--- src/rtl/cache_mem_arbiter.sv ---
// rtl/cache_mem_arbiter.sv - shares one block memory between icache refill and dcache refill/writeback
// Serialises misses with a busywait handshake; round-robin or dcache-first under contention.
module cache_mem_arbiter #(
    parameter int ADDR_W    = 28,
    parameter int DATA_W    = 128,
    parameter bit RR_ENABLE = 1'b1
) (
    input  logic              i_clk,
    input  logic              i_rst_n,
    input  logic              i_ic_read,
    input  logic [ADDR_W-1:0] i_ic_address,
    output logic [DATA_W-1:0] o_ic_readdata,
    output logic              o_ic_busywait,
    input  logic              i_dc_read,
    input  logic              i_dc_write,
    input  logic [ADDR_W-1:0] i_dc_address,
    input  logic [DATA_W-1:0] i_dc_writedata,
    output logic [DATA_W-1:0] o_dc_readdata,
    output logic              o_dc_busywait,
    output logic              o_mem_read,
    output logic              o_mem_write,
    output logic [ADDR_W-1:0] o_mem_address,
    output logic [DATA_W-1:0] o_mem_writedata,
    input  logic [DATA_W-1:0] i_mem_readdata,
    input  logic              i_mem_busywait
);

    typedef enum logic [1:0] {
        IDLE    = 2'd0,
        SERVE_I = 2'd1,
        SERVE_D = 2'd2,
        RELEASE = 2'd3
    } state_t;

    state_t            r_state;
    state_t            w_state_nxt;
    logic              r_last_grant;
    logic              r_owner;
    logic              r_issued;
    logic              r_mem_read;
    logic              r_mem_write;
    logic [ADDR_W-1:0] r_mem_address;
    logic [DATA_W-1:0] r_mem_writedata;
    logic [DATA_W-1:0] r_ic_readdata;
    logic [DATA_W-1:0] r_dc_readdata;
    logic              w_ic_req;
    logic              w_dc_req;
    logic              w_grant_d;
    logic              w_done;

    // last_grant / owner encoding: 0 = icache, 1 = dcache
    always_comb begin
        w_ic_req    = i_ic_read;
        w_dc_req    = i_dc_read | i_dc_write;
        w_grant_d   = w_dc_req & (~w_ic_req | ~RR_ENABLE | ~r_last_grant);
        w_done      = r_issued & ~i_mem_busywait;
        w_state_nxt = r_state;
        case (r_state)
            IDLE: begin
                if (w_grant_d)
                    w_state_nxt = SERVE_D;
                else if (w_ic_req)
                    w_state_nxt = SERVE_I;
            end
            SERVE_I, SERVE_D: begin
                if (w_done)
                    w_state_nxt = RELEASE;
            end
            RELEASE: w_state_nxt = IDLE;
            default: w_state_nxt = IDLE;
        endcase
    end

    always_ff @(posedge i_clk or negedge i_rst_n) begin
        if (!i_rst_n)
            r_state <= IDLE;
        else
            r_state <= w_state_nxt;
    end

    always_ff @(posedge i_clk or negedge i_rst_n) begin
        if (!i_rst_n) begin
            r_last_grant    <= 1'b0;
            r_owner         <= 1'b0;
            r_issued        <= 1'b0;
            r_mem_read      <= 1'b0;
            r_mem_write     <= 1'b0;
            r_mem_address   <= '0;
            r_mem_writedata <= '0;
            r_ic_readdata   <= '0;
            r_dc_readdata   <= '0;
        end else begin
            case (r_state)
                IDLE: begin
                    if (w_state_nxt != IDLE) begin
                        r_issued     <= 1'b0;
                        r_owner      <= w_grant_d;
                        r_last_grant <= w_grant_d;
                        if (w_grant_d) begin
                            r_mem_address   <= i_dc_address;
                            r_mem_writedata <= i_dc_writedata;
                            // read and write together is resolved as a write
                            r_mem_read      <= i_dc_read & ~i_dc_write;
                            r_mem_write     <= i_dc_write;
                        end else begin
                            r_mem_address   <= i_ic_address;
                            r_mem_read      <= 1'b1;
                            r_mem_write     <= 1'b0;
                        end
                    end
                end
                SERVE_I, SERVE_D: begin
                    if (!r_issued) begin
                        r_issued <= 1'b1;
                    end else if (w_done) begin
                        r_issued    <= 1'b0;
                        r_mem_read  <= 1'b0;
                        r_mem_write <= 1'b0;
                        if (r_state == SERVE_I)
                            r_ic_readdata <= i_mem_readdata;
                        else if (r_mem_read)
                            r_dc_readdata <= i_mem_readdata;
                    end
                end
                default: ;
            endcase
        end
    end

    assign o_ic_busywait   = w_ic_req & ~((r_state == RELEASE) & ~r_owner);
    assign o_dc_busywait   = w_dc_req & ~((r_state == RELEASE) & r_owner);
    assign o_mem_read      = r_mem_read;
    assign o_mem_write     = r_mem_write;
    assign o_mem_address   = r_mem_address;
    assign o_mem_writedata = r_mem_writedata;
    assign o_ic_readdata   = r_ic_readdata;
    assign o_dc_readdata   = r_dc_readdata;

    a_no_read_and_write: assert property (@(posedge i_clk) disable iff (!i_rst_n)
        !(i_dc_read && i_dc_write));

endmodule

--- config.mk ---
export PLATFORM = ihp-sg13g2
export DESIGN_NAME = cache_mem_arbiter
export DESIGN_NICKNAME = d
export VERILOG_FILES = /design/src/rtl/cache_mem_arbiter.sv
export SDC_FILE = /design/constraint.sdc
export NUM_CORES = 1
export LEC_CHECK = 0
export BUFFER_PORTS_ARGS = -buffer_cell sg13g2_buf_2
export CORE_ASPECT_RATIO = 0.6
export CORE_MARGIN = 22
export CORE_UTILIZATION = 49
export CTS_CLUSTER_DIAMETER = 80
export DETAILED_ROUTE_END_ITERATION = 12
export PLACE_DENSITY = 0.82
export RECOVER_POWER = 100
export SETUP_SLACK_MARGIN = 0.3
export SYNTH_ARGS = -nofsm -noshare
export SYNTH_HDL_FRONTEND = slang
export SYNTH_SLANG_ARGS = --single-unit
--- constraint.sdc ---
create_clock -name i_clk -period 1.3 [get_ports i_clk]
set_input_delay 0.195 -clock i_clk [delete_from_list [all_inputs] [get_ports i_clk]]
set_output_delay 0.195 -clock i_clk [all_outputs]
set_load 0.01 [all_outputs]
## Yosys cells after proc, flatten, opt, wreduce, memory -nomap -nowiden

Index checks and enable logic that the tools add are counted.

- Equal/unequal tests: 6
- Multiplexer cells: 17
- Bitwise logic cells: 16
- Reductions and logical operators: 10

Operator list:

| operator | number |
|---|---|
| $mux W28 | 1 |
| $mux W1 | 9 |
| $reduce_and A4 Y1 | 2 |
| $and A1 B1 Y1 | 7 |
| $not A1 Y1 | 7 |
| $mux W2 | 3 |
| $ne A2 B2 Y1 const B | 3 |
| $pmux W1 S2 | 3 |
| $pmux W2 S3 | 1 |
| $reduce_and A5 Y1 | 1 |
| $eq A2 B2 Y1 const B | 2 |
| $reduce_and A2 Y1 | 2 |
| $reduce_bool A2 Y1 | 2 |
| $reduce_and A3 Y1 | 1 |
| $eq A2 B1 Y1 const B | 1 |
| $logic_not A2 Y1 | 1 |
| $or A1 B1 Y1 | 2 |
| $reduce_or A2 Y1 | 1 |

- Register bits after elaboration: 418
- Bits of input ports: 318
- Output and inout port bits: 416
- Word-level logic and storage cells: 58

## Longest topological paths before layout

Gate-level depths: netlist (run 1).

- Depth in word-level cells: 8
- Gate-level depth with buffers: 7
- Mapped depth without buffers: 4

## Worst setup path after synthesis (run 1)

OpenSTA, ideal clock, no wires.

- Path type: input to register
- Start point: in i_mem_busywait
- End point: reg r_dc_readdata[100] (netlist: o_dc_readdata[100])
- Setup time: 0.122 ns
- Arrival: 1.032 ns
- Data required time: 1.178 ns
- Setup slack: 0.146 ns
- Cell stages on the path: 7
- Buffers on the path: 3
- Cells stage by stage: nand2b_2 buf_8 nand2b_2 nor3_2 buf_16 buf_16 mux2_1

- Cells in the longest elaborated chain, start to end: 3

RTL lines:

| element | RTL line | text |
|---|---|---|
| from (decl) | 25 | `input logic i_mem_busywait` |
| $not A1 Y1 | 56 | `w_done = r_issued & ~i_mem_busywait;` |
| $and A1 B1 Y1 | 56 |  |
| $reduce_and A5 Y1 (no source line) | -- |  |
| to (signal assigned) | 122 | `r_dc_readdata <= i_mem_readdata;` |
| to (decl) | 45 | `logic [DATA_W-1:0] r_dc_readdata;` |

Every way passes these cells.
A chain may end at the register's enable or synchronous reset.

## Worst setup path in the final report (run 1)

- Start point: reg r_state[1]
- End point: reg r_mem_writedata[12] (netlist: o_mem_writedata[12])

- Cells in the longest elaborated chain, start to end: 5
- Elaborated cells on any way between the ends: 11
- Those cells by class: eq/ne (3); mux (4); reduce/logical (4)

RTL lines:

| element | RTL line | text |
|---|---|---|
| from (decl) | 35 | `state_t r_state;` |
| from (signal assigned) | 78 | `r_state <= w_state_nxt;` |
| $eq A2 B1 Y1, or another cell as far along | 58 | `case (r_state)` |
| $reduce_or A2 Y1 or $mux W2 (tied branches) | 58, 60 |  |
| $pmux W2 S3 | 58 |  |
| $reduce_bool A2 Y1 | 95 | `if (w_state_nxt != IDLE) begin` |
| $reduce_and A3 Y1 (no source line) (*) | -- |  |
| to (signal assigned) | 101 | `r_mem_writedata <= i_dc_writedata;` |
| to (decl) | 43 | `logic [DATA_W-1:0] r_mem_writedata;` |

Mark *: on every way between the ends. The rest lies on a longest branch, timed or not.

==> summary.md, run 1 <==
| Metric | Value |
|---|---|
| Initial core utilization | `between 40% and 50%` |
| Post-synthesis mux area share | `26.6%` |
| R2R Setup Slk | `0.09 ns` |
| I/O Buffers | `733` |
| Gate power share | `28.9%` |
| FMAX | `826 MHz` |
| Switching Power | `0.0135 W` |
| Vias/cell | `6.27` |
| Num CTS Buffers | `62` |
| Final hold vios | `0` |
| Die ar. | `85900 µm²` |
| Largest net degree at the start of global routing | `9` |
| Longest Clk Path Bufs | `3` |
| Min cycle time layout | `~1.2 ns` |
| Synth Area per Inst | `31.6 µm²` |
| DRT iter0 DRCs | `755` |
| Final nets | `~2300` |
| First-pass GRT wire length | `116000 µm` |
| Final setup fails | `0` |
| Max-fanout violation count | `0` |
| Fin crit share | `~93%` |
| Gate Count Post-Synth | `951` |
| Fin util | `70.6%` |
| Slew headroom | `88.2%` |
| Leading area contributor after synthesis | `dfrbpq_1` |
| Int Power | `0.0427 W` |
| Clk Latency, worst-skew pair | `around 0.28 ns` |
| Clock sink count | `~420` |
| Antenna violations before repair | `0` |
| Tap cells | `0` |
| Clk pwr share | `19.9%` |
| Clock slew at reported path FFs | `0.03 ns` |
| Boundary Pins | `~730` |
| Vias | `between 10000 and 15000` |
| Yosys cell types | `25` |
| Hold Buf Count CTS | `0` |
| Core ar. | `60400 µm²` |
| CP Capture Type | `flip-flop` |
| Top cells by area, synth | `dfrbpq_1 (68%), mux2_1 (26%), buf_16 (2.0%), buf_8 (1.1%), buf_4 (0.72%)` |
| Leak | `1560 nW` |
| Max-slew violation count | `0` |
| Die width | `364 µm` |
| CTS tree | `built` |
| Switch share | `between 20% and 30%` |
| WP data arrival | `1.36 ns` |
| Root buffer cell | `buf_16` |
| Worst Setup SP | `r_state[1]` |
| Placed instance count | `1805` |
| Sequential Power Share | `51.2%` |
| H-tree levels | `3` |
| Net Count, Synth | `between 1000 and 1500` |
| Reg-to-reg critical path startpoint | `r_state[1]` |
| DRT Wirelength | `87800 µm` |
| Rows | `50` |
| Vias in the first global route | `12700` |
| Proportion of layout cells with a drive suffix above 1 | `26.3%` |
| HP Start | `i_dc_writedata[1]` |
| Cell with the most instances after synthesis | `mux2_1` |
| GP Congestion | `0.610` |
| Max_cap viols | `0` |
| HPWL after detailed placement | `between 60000 and 70000 µm` |
| Data required time of the worst path | `1.45 ns` |
| Ys Warns | `1` |
| Gr usage total | `12.2%` |
| CP startpoint kind | `flip-flop` |
| Worst Tran Pin Value | `0.296 ns` |
| Power Density | `1320 nW/µm²` |
| Sequential-to-total area share from yosys stat | `about two thirds` |
| Post-synthesis simple-gate area fraction | `0.651%` |
| CP max FO | `6` |
| Antenna Cells | `0` |
| Max VDD drop | `21.9 mV` |
| Most instantiated cells after synthesis | `mux2_1 (432), dfrbpq_1 (418), buf_4 (15)` |
| Drt first pass iters | `4` |
| Clock Skews | `approximately 0.0073 ns` |
| Status | `finished, final reports clean` |
| Die span in y | `236 µm` |
| Critical path type | `reg2reg` |
| Worst hold path type | `in2reg` |
| Post-synthesis xor/xnor area fraction | `0.0482%` |
| Post-synth top flop | `dfrbpq_1` |
| Top cell type's share of synthesized area | `68.1%` |
| Yosys reg bits | `418` |
| Fin Hold WS | `0.103 ns` |
| Total grt overflow | `0` |
| Synthesized area | `30100 µm²` |
| RSZ-0062 raised after global routing | `yes` |
| Complex-gate fraction of the synthesized area | `0.434%` |
| Average wire per standard cell | `around 45 µm` |
| Antenna Violating Nets Remaining | `0` |
| Largest family of logic cells by synthesized area | `multiplexers` |
| DRC viols | `0` |
| Syn-to-layout area delta | `41.8%` |
| Non-Filler Instances | `1936` |
-- routing by layer --
layer	track usage (%)	vias to the layer above	routed length, µm
Metal1	-	5711	-
Metal2	33.1	6128	51200
Metal3	17.2	307	33600
Metal4	0.423	0	3050
Metal5	0	-	0
-- cells by family (layout without fill, tap and decap cells) --
| kind of cell | after synthesis | in the layout |
|---|---|---|
| buffers and inverters | 59 | 1044 |
| AOI/OAI and AO/OA | 13 | 13 |
| DFF | 418 | 418 |
| xor gates and xnor gates | 1 | 1 |
| and+or+nand+nor | 20 | 20 |
| muxes | 440 | 440 |
-- layout make-up --
type                    count  area (µm²)
fillers                  2457       17800
repair buffers            970       10800
flip-flops and latches    418       20500
multi-input cells         474        8350
clock inverters             2        12.7
inverters                   6        38.1
clock buffers              66        2970
-- path summary, 6_finish.rpt --
check / to / depth (start not counted)
setup / recovery: o_mem_writedata[12] / 8
hold / removal: o_mem_writedata[1] / 2
setup reg to reg: o_mem_writedata[12] / 8
hold reg to reg: o_mem_write / 1
max in group asynchronous: o_ic_readdata[90] / 5
min in group asynchronous: o_ic_readdata[68] / 2
-- power by group through the flow --
| stage | clock, W | combinational (W) | sequential (W) |
|---|---|---|---|
| 5_1_grt | 0.0116 | 0.0171 | 0.0292 |
| 3_5_place_dp | 0 | 0.0149 | 0.0287 |
| 3_3_place_gp | 0 | 0.0146 | 0.0286 |
| 6_report | 0.0112 | 0.0162 | 0.0288 |
| 2_1_floorplan | 0 | 0.00629 | 0.0295 |
| 4_1_cts | 0.0111 | 0.0168 | 0.0287 |
-- sequential cells by signal (all words and copies together) (netlist names) --
signal and flops:
o_dc_readdata 128, o_ic_readdata 128, o_mem_writedata 128, o_mem_address 28
r_state 2, o_mem_read 1, o_mem_write 1, r_issued 1
r_owner 1
-- placed cells by master (no fill, tap or decap) --
cell type  count
inv_4          1
buf_2        323
a21oi_1        2
nor2_1         1
inv_2          1
buf_1        548
nor3_1         2
mux2_1       432
buf_4          2
nand2b_1       1
mux2_2         8
nand2_1        3
nor2b_2        1
buf_16       137
o21ai_1        7
inv_1          6
nand3_1        1
nor2b_1        1
buf_8         26
nand2_2        4
or2_1          2
xnor2_1        1
dfrbpq_2       2
dfrbpq_1     416
a221oi_1       1
a21o_1         1
a22oi_1        2
nand2b_2       2
nor3_2         2
-- worst max-delay path, cell delays in order (launching register included) --
cell      delay (ns)
dfrbpq_1        0.20
buf_1           0.08
nor2_1          0.12
nand3_1         0.12
buf_2           0.12
buf_16          0.09
buf_1           0.10
buf_16          0.09
mux2_1          0.15
-- what timing repair did --
action                                  4_1_cts  5_1_grt
endpoints found under the setup margin      404      403
gates resized for setup                     177       66
setup buffers                                40       23
pin swaps                                     5        5
hold endpoints to repair                      0        0
-- per-stage QoR --
stage	TNS [ns]	setup slack [ns]	area, µm²	total power [W]
after floorplan	0	0.146	30300	0.0357
after global placement	0	0.0208	37600	0.0431
after detailed placement	-1.37	-0.170	37600	0.0436
after CTS	0	0.119	43100	0.0567
after global routing	0	0.0199	42600	0.0580
final	0	0.0897	42600	0.0562
Note: power is estimated with default switching activity, not from simulation.
==> run 2, diff against run 1 <==
--- a/config.mk
+++ b/config.mk
@@ -11,7 +11,7 @@
 export CORE_UTILIZATION = 49
 export CTS_CLUSTER_DIAMETER = 80
 export DETAILED_ROUTE_END_ITERATION = 12
-export PLACE_DENSITY = 0.82
+export PLACE_DENSITY = 0.9
 export RECOVER_POWER = 100
 export SETUP_SLACK_MARGIN = 0.3
 export SYNTH_ARGS = -nofsm -noshare
==> run 2 against run 1 <==
Against the previous run:
- die area unchanged
- wire length up 3.6%
- sequential share of layout area up 1.1 points
- critical path depth down 1
- clock skew up 0.0021 ns
- maximum frequency up 2.8%
- hold slack better by 0.0064 ns
- critical path type unchanged
- highest routed layer is now Metal5
==> summary.md, run 2 (synthesis results as in run 1) <==
| Metric | Value |
|---|---|
| Metal4 WL post-DR | `3180 µm (was 3050 µm)` |
| Longest Clk Path Bufs | `3 (unchanged)` |
| Min cycle time layout | `1.18 ns (was 1.21 ns)` |
| WL Metal2 | `52300 µm (was 51200 µm)` |
| Proportion of layout cells with a drive suffix above 1 | `26.3% (about the same)` |
| Slowest-stage cell, CP | `dfrbpq_1 (unchanged)` |
| FMAX | `849 MHz (was 826 MHz)` |
| Total grt overflow | `0 (unchanged)` |
| Status | `finished, final reports clean (unchanged)` |
| I/O Buffers | `733 (unchanged)` |
| Clock Skews | `0.00944 ns (was 0.00732 ns)` |
| Max_cap viols | `0 (unchanged)` |
| Critical path type | `reg2reg (unchanged)` |
| Metal3 WL post-DR | `35500 µm (was 33600 µm)` |
| Average wire per standard cell | `47.4 µm (was 45.4 µm)` |
| Core ar. | `60400 µm² (unchanged)` |
| Leak | `1600 nW (was 1560 nW)` |
| Most common library cell in the layout ignoring fill and taps | `buf_1 (unchanged)` |
| Power Density | `1350 nW/µm² (was 1320 nW/µm²)` |
| DRT iter0 DRCs | `973 (was 755)` |
| HP Start | `i_dc_writedata[93] (was i_dc_writedata[1])` |
| Crit path setup slack, layout | `0.122 ns (was 0.0897 ns)` |
| Hold Buf Count CTS | `0 (unchanged)` |
| Boundary Pins | `734 (unchanged)` |
| Largest net degree at the start of global routing | `9 (unchanged)` |
| Max-slew violation count | `0 (unchanged)` |
| Die span in y | `236 µm (unchanged)` |
| Num CTS Buffers | `63 (was 62)` |
| Pre-CTS setup slack | `-0.201 ns (was -0.170 ns)` |
| Worst hold path type | `in2reg (unchanged)` |
| Cell Chain, Critical Path | `nor2_1 > nand3_1 > buf_1 > buf_16 > buf_16 > buf_16 > mux2_1 (was buf_1 > nor2_1 > nand3_1 > buf_2 > buf_16 > buf_1 > buf_16 > mux2_1)` |
| CP Capture Type | `flip-flop (unchanged)` |
| Drt first pass iters | `4 (unchanged)` |
| Slowest stage delay, CP | `0.21 ns (was 0.20 ns)` |
| Design Power | `0.0563 W (was 0.0562 W)` |
| DRT Wirelength | `91000 µm (was 87800 µm)` |
| WP data arrival | `1.33 ns (was 1.36 ns)` |
| Slew headroom | `88.3% (was 88.2%)` |
| # fillers | `2481 (was 2457)` |
| Final hold vios | `0 (unchanged)` |
| Fin util | `69.0% (was 70.6%)` |
| Antenna Violating Nets Remaining | `0 (unchanged)` |
| Vias in the first global route | `12700 (about the same)` |
| Clock slew at reported path FFs | `0.03 ns (about the same)` |
| RSZ-0062 raised after global routing | `yes (unchanged)` |
| Reg-to-reg critical path startpoint | `r_state[1] (unchanged)` |
| Final setup fails | `0 (unchanged)` |
| Vias/cell | `6.50 (was 6.27)` |
| Root buffer cell | `buf_16 (unchanged)` |
| CP startpoint kind | `flip-flop (unchanged)` |
| CP max FO | `8 (was 6)` |
| Antenna violations before repair | `0 (unchanged)` |
| CTS tree | `built (unchanged)` |
| GP Congestion | `0.624 (was 0.610)` |
| Most used cell, CP | `buf_16` |
| Gr usage total | `12.5% (was 12.2%)` |
| Max-fanout violation count | `0 (unchanged)` |
| Initial core utilization | `49.8% (unchanged)` |
| Rows | `50 (unchanged)` |
| Clock sink count | `418 (unchanged)` |
| Commonest non-fill, non-tap cells in the layout | `buf_1 (534), mux2_1 (432), dfrbpq_1 (416) (was buf_1 (548), mux2_1 (432), dfrbpq_1 (416))` |
| Die ar. | `85900 µm² (unchanged)` |
| DRC viols | `0 (unchanged)` |
| Vias | `12500 (was 12100)` |
| H-tree levels | `3 (unchanged)` |
| Max VDD drop | `16.6 mV (was 21.9 mV)` |
| First-pass GRT wire length | `119000 µm (was 116000 µm)` |
| Worst Tran Pin Value | `0.294 ns (was 0.296 ns)` |
| Die width | `364 µm (unchanged)` |
| Fin crit share | `90.6% (was 93.1%)` |
| Clk Latency, worst-skew pair | `0.29 ns (was 0.28 ns)` |
| Syn-to-layout area delta | `38.6% (was 41.8%)` |
| Antenna Cells | `0 (unchanged)` |
| HPWL after detailed placement | `67800 µm (was 65500 µm)` |
| Data required time of the worst path | `1.46 ns (was 1.45 ns)` |
| Tap cells | `0 (unchanged)` |
| Worst Setup SP | `r_state[1] (unchanged)` |
| Final nets | `2235 (was 2250)` |
[run 2: changes by cell type in the layout (fill, tap and decap cells not counted), sizes merged]
| cell | before | now |
|---|---|---|
| inv | 8 | 6 |
| buf | 1036 | 1022 |
[run 2: layout make-up]
| cell class | instances | area (µm²) | share of cell area [%] |
|---|---|---|---|
| timing repair buffer | 954 | 9780 | 23.4 |
| multi-input combinational | 474 | 8340 | 20.0 |
| clock buffer | 68 | 3060 | 7.34 |
| sequential | 418 | 20500 | 49.1 |
| inverter | 6 | 38.1 | 0.0914 |
[run 2: metal layers]
metal	track usage, %	up-vias	part of all wire, %
Metal3	18.1	414	39
Metal1	-	5689	-
Metal4	0.192	2	3.5
Metal5	0	-	0.023
Metal2	33.8	6377	57
[run 2: power breakdown]
part	switching [W]	internal, W
combinational	0.00730	0.00864
clock	0.00388	0.00754
sequential	0.00255	0.0264
total	0.0137	0.0425
[run 2: path summary, 6_finish.rpt]
| check | slack, ns | cells after the start | to |
|---|---|---|---|
| worst max register to register | 0.12 | 7 | o_mem_writedata[85] |
| max in group asynchronous | 0.22 | 5 | o_dc_readdata[54] |
| worst min register to register | 0.31 | 1 | o_mem_write |
| worst max-delay path | 0.12 | 7 | o_mem_writedata[85] |
| min in group asynchronous | 0.42 | 2 | o_ic_readdata[71] |
| worst min-delay path | 0.11 | 2 | o_mem_writedata[93] |
[run 2: stage by stage]
step	setup TNS [ns]	area [µm²]	hold slack, ns	cells
after global routing	0	41700	0.0628	1920
after CTS	0	41600	0.0506	1893
after detailed placement	-2.37	37400	0.309	1798
final	0	41700	0.109	1920
after global placement	0	37400	0.300	1796
after floorplan	0	30300	0.292	951
[run 2: repair_timing]
action / in CTS / in global routing
setup endpoints to repair: 407 / 387
resized for setup: 117 / 61
setup buffers: 27 / 27
pin swaps: 4 / 4
[run 2: worst max-delay path, delay by kind of cell, from the launching register on]
family	cells	cell delay, ns
buffers and inverters	4	0.46
flip-flops	1	0.21
multiplexers	1	0.16
AND/OR/NAND/NOR	2	0.22
==> run 3, diff against run 2 <==
--- a/config.mk
+++ b/config.mk
@@ -13,6 +13,7 @@
 export DETAILED_ROUTE_END_ITERATION = 12
 export PLACE_DENSITY = 0.9
 export RECOVER_POWER = 100
+export REMOVE_ABC_BUFFERS = 1
 export SETUP_SLACK_MARGIN = 0.3
 export SYNTH_ARGS = -nofsm -noshare
 export SYNTH_HDL_FRONTEND = slang
==> run 3 against run 2 <==
Against the previous run:
- wire length rose by 0.38%
- critical endpoint is now o_mem_address[10]
- critical path type unchanged
- first-iteration DRC count rose by 5.1%
- largest cell class unchanged
- register-to-register slack got worse by 0.04 ns
- power rose by 0.57%
- clock-buffer cell count fell by 2
- sequential power barely moved
- critical path depth fell by 1
==> summary.md, run 3 (synthesis results as in run 1) <==
| Metric | Value |
|---|---|
| Worst hold path type | `in2reg (unchanged)` |
| Antenna violations before repair | `0 (unchanged)` |
| Final setup fails | `0 (unchanged)` |
| Antenna Cells | `0 (unchanged)` |
| Drt first pass iters | `4 (unchanged)` |
| Worst Tran Pin Value | `0.314 ns (was 0.294 ns)` |
| Commonest non-fill, non-tap cells in the layout | `buf_1 (558), mux2_1 (432), dfrbpq_1 (416) (was buf_1 (534), mux2_1 (432), dfrbpq_1 (416))` |
| Die ar. | `85900 µm² (unchanged)` |
| Placed Area | `37600 µm² (was 37400 µm²)` |
| Design Power | `0.0566 W (was 0.0563 W)` |
| Status | `finished, final reports clean (unchanged)` |
| Final hold vios | `0 (unchanged)` |
| Vias in the first global route | `12900 (was 12700)` |
| Clock slew at reported path FFs | `0.03 ns (about the same)` |
| Reg-to-reg critical path startpoint | `r_owner (was r_state[1])` |
| Tap cells | `0 (unchanged)` |
| RSZ-0062 raised after global routing | `yes (unchanged)` |
| Average wire per standard cell | `47.2 µm (was 47.4 µm)` |
| Antenna Violating Nets Remaining | `0 (unchanged)` |
| Root buffer cell | `buf_16 (unchanged)` |
| FMAX | `822 MHz (was 849 MHz)` |
| First-pass GRT wire length | `122000 µm (was 119000 µm)` |
| Leak | `1580 nW (was 1600 nW)` |
| Rows | `50 (unchanged)` |
| Fin crit share | `93.5% (was 90.6%)` |
| Clock sink count | `418 (unchanged)` |
| H-tree levels | `3 (unchanged)` |
| Clock Skews | `0.0120 ns (was 0.00944 ns)` |
| Max_cap viols | `0 (unchanged)` |
| Max-slew violation count | `0 (unchanged)` |
| CP max FO | `8 (unchanged)` |
| CTS tree | `built (unchanged)` |
| Vias | `12600 (was 12500)` |
| Core ar. | `60400 µm² (unchanged)` |
| Initial core utilization | `49.8% (unchanged)` |
| Proportion of layout cells with a drive suffix above 1 | `25.6% (was 26.3%)` |
| Boundary Pins | `734 (unchanged)` |
| Max-fanout violation count | `0 (unchanged)` |
| Total grt overflow | `0 (unchanged)` |
| Metal3 Use GR | `17.4% (was 18.1%)` |
| Cell area after layout | `42200 µm² (was 41700 µm²)` |
| HP Start | `i_dc_writedata[93] (unchanged)` |
| Data required time of the worst path | `1.46 ns (about the same)` |
| I/O Buffers | `733 (unchanged)` |
| Power Density | `1340 nW/µm² (was 1350 nW/µm²)` |
| Largest net degree at the start of global routing | `9 (unchanged)` |
| Syn-to-layout area delta | `40.2% (was 38.6%)` |
| Worst Setup SP | `r_owner (was r_state[1])` |
| Vias/cell | `6.50 (about the same)` |
| WP data arrival | `1.38 ns (was 1.33 ns)` |
| Min cycle time layout | `1.22 ns (was 1.18 ns)` |
| Max VDD drop | `26.6 mV (was 16.6 mV)` |
| Num CTS Buffers | `62 (was 63)` |
| Gr usage total | `12.9% (was 12.5%)` |
| DRT Wirelength | `91300 µm (was 91000 µm)` |
| HPWL after detailed placement | `66400 µm (was 67800 µm)` |
| Die span in y | `236 µm (unchanged)` |
| Final nets | `2249 (was 2235)` |
| DRT iter0 DRCs | `1023 (was 973)` |
| Metal2 usage | `35.4% (was 33.8%)` |
| Metal4 Usage GRT | `0.791% (was 0.192%)` |
| Hold path depth | `2 (unchanged)` |
| R2R cell count | `6 (was 7)` |
| Fin util | `69.8% (was 69.0%)` |
| Die width | `364 µm (unchanged)` |
| Fin Hold WS | `0.107 ns (was 0.109 ns)` |
| Slew headroom | `87.5% (was 88.3%)` |
| Hold Buf Count CTS | `0 (unchanged)` |
| Most common library cell in the layout ignoring fill and taps | `buf_1 (unchanged)` |
| Longest Clk Path Bufs | `3 (unchanged)` |
| DRC viols | `0 (unchanged)` |
| Clk Latency, worst-skew pair | `0.29 ns (about the same)` |
| GP Congestion | `0.618 (was 0.624)` |
| Setup_tns | `0 ns (unchanged)` |
| CP Capture Type | `flip-flop (unchanged)` |
| Layer with the highest usage | `Metal2 (unchanged)` |
| Critical path type | `reg2reg (unchanged)` |
| CP startpoint kind | `flip-flop (unchanged)` |
-- run 3: changes by cell type in the layout (fill, tap and decap cells not counted), moves of 5 or more --
cell	change
buf_1	+24
buf_16	+21
buf_8	-26
buf_2	-5
-- run 3: per-stage QoR --
step | setup WS [ns] | std cells
6_report | 0.0839 | 1934
5_1_grt | 0.0389 | 1934
4_1_cts | 0.165 | 1915
3_5_place_dp | -0.0218 | 1807
3_3_place_gp | 0.0123 | 1807
2_1_floorplan | -3.69 | 898
-- run 3: final cells by class --
cell class,count,area (µm²)
clock buffer,66,2990
clock inverter,1,5.44
fill,2435,18300
inverter,6,38.1
multi-input combinational,474,8350
sequential,418,20500
timing repair buffer,969,10300
-- run 3: report_power, final --
group,total (W),switching (W),internal [W]
Clock,0.0113,0.00391,0.00738
Combinational,0.0163,0.00735,0.00891
Sequential,0.0291,0.00269,0.0264
-- run 3: worst max-delay path: stages, from the launching register on --
cell and delay, ns:
dfrbpq_2 0.19, nand2_2 0.07, nand2_1 0.09, buf_1 0.22
buf_2 0.21, mux2_1 0.20, mux2_1 0.12
-- run 3: path summary, 6_finish.rpt --
path,to,slack (ns)
min,o_mem_writedata[93],0.11
min in group asynchronous,o_ic_readdata[64],0.45
max reg2reg,o_mem_address[10],0.08
max,o_mem_address[10],0.08
max in group asynchronous,o_mem_writedata[113],0.23
min reg2reg,o_mem_address[2],0.31
-- run 3: repair_timing --
item / 4_1_cts / 5_1_grt
setup buffers: 41 / 19
endpoints found under the setup margin: 415 / 409
resized for setup: 165 / 57
pin swaps: 5 / 3
-- run 3: per-layer routing --
metal / wire length (µm) / vias to the layer above
Metal1: - / 5718
Metal2: 53900 / 6441
Metal3: 33800 / 403
Metal4: 3610 / 6
Metal5: 9 / -
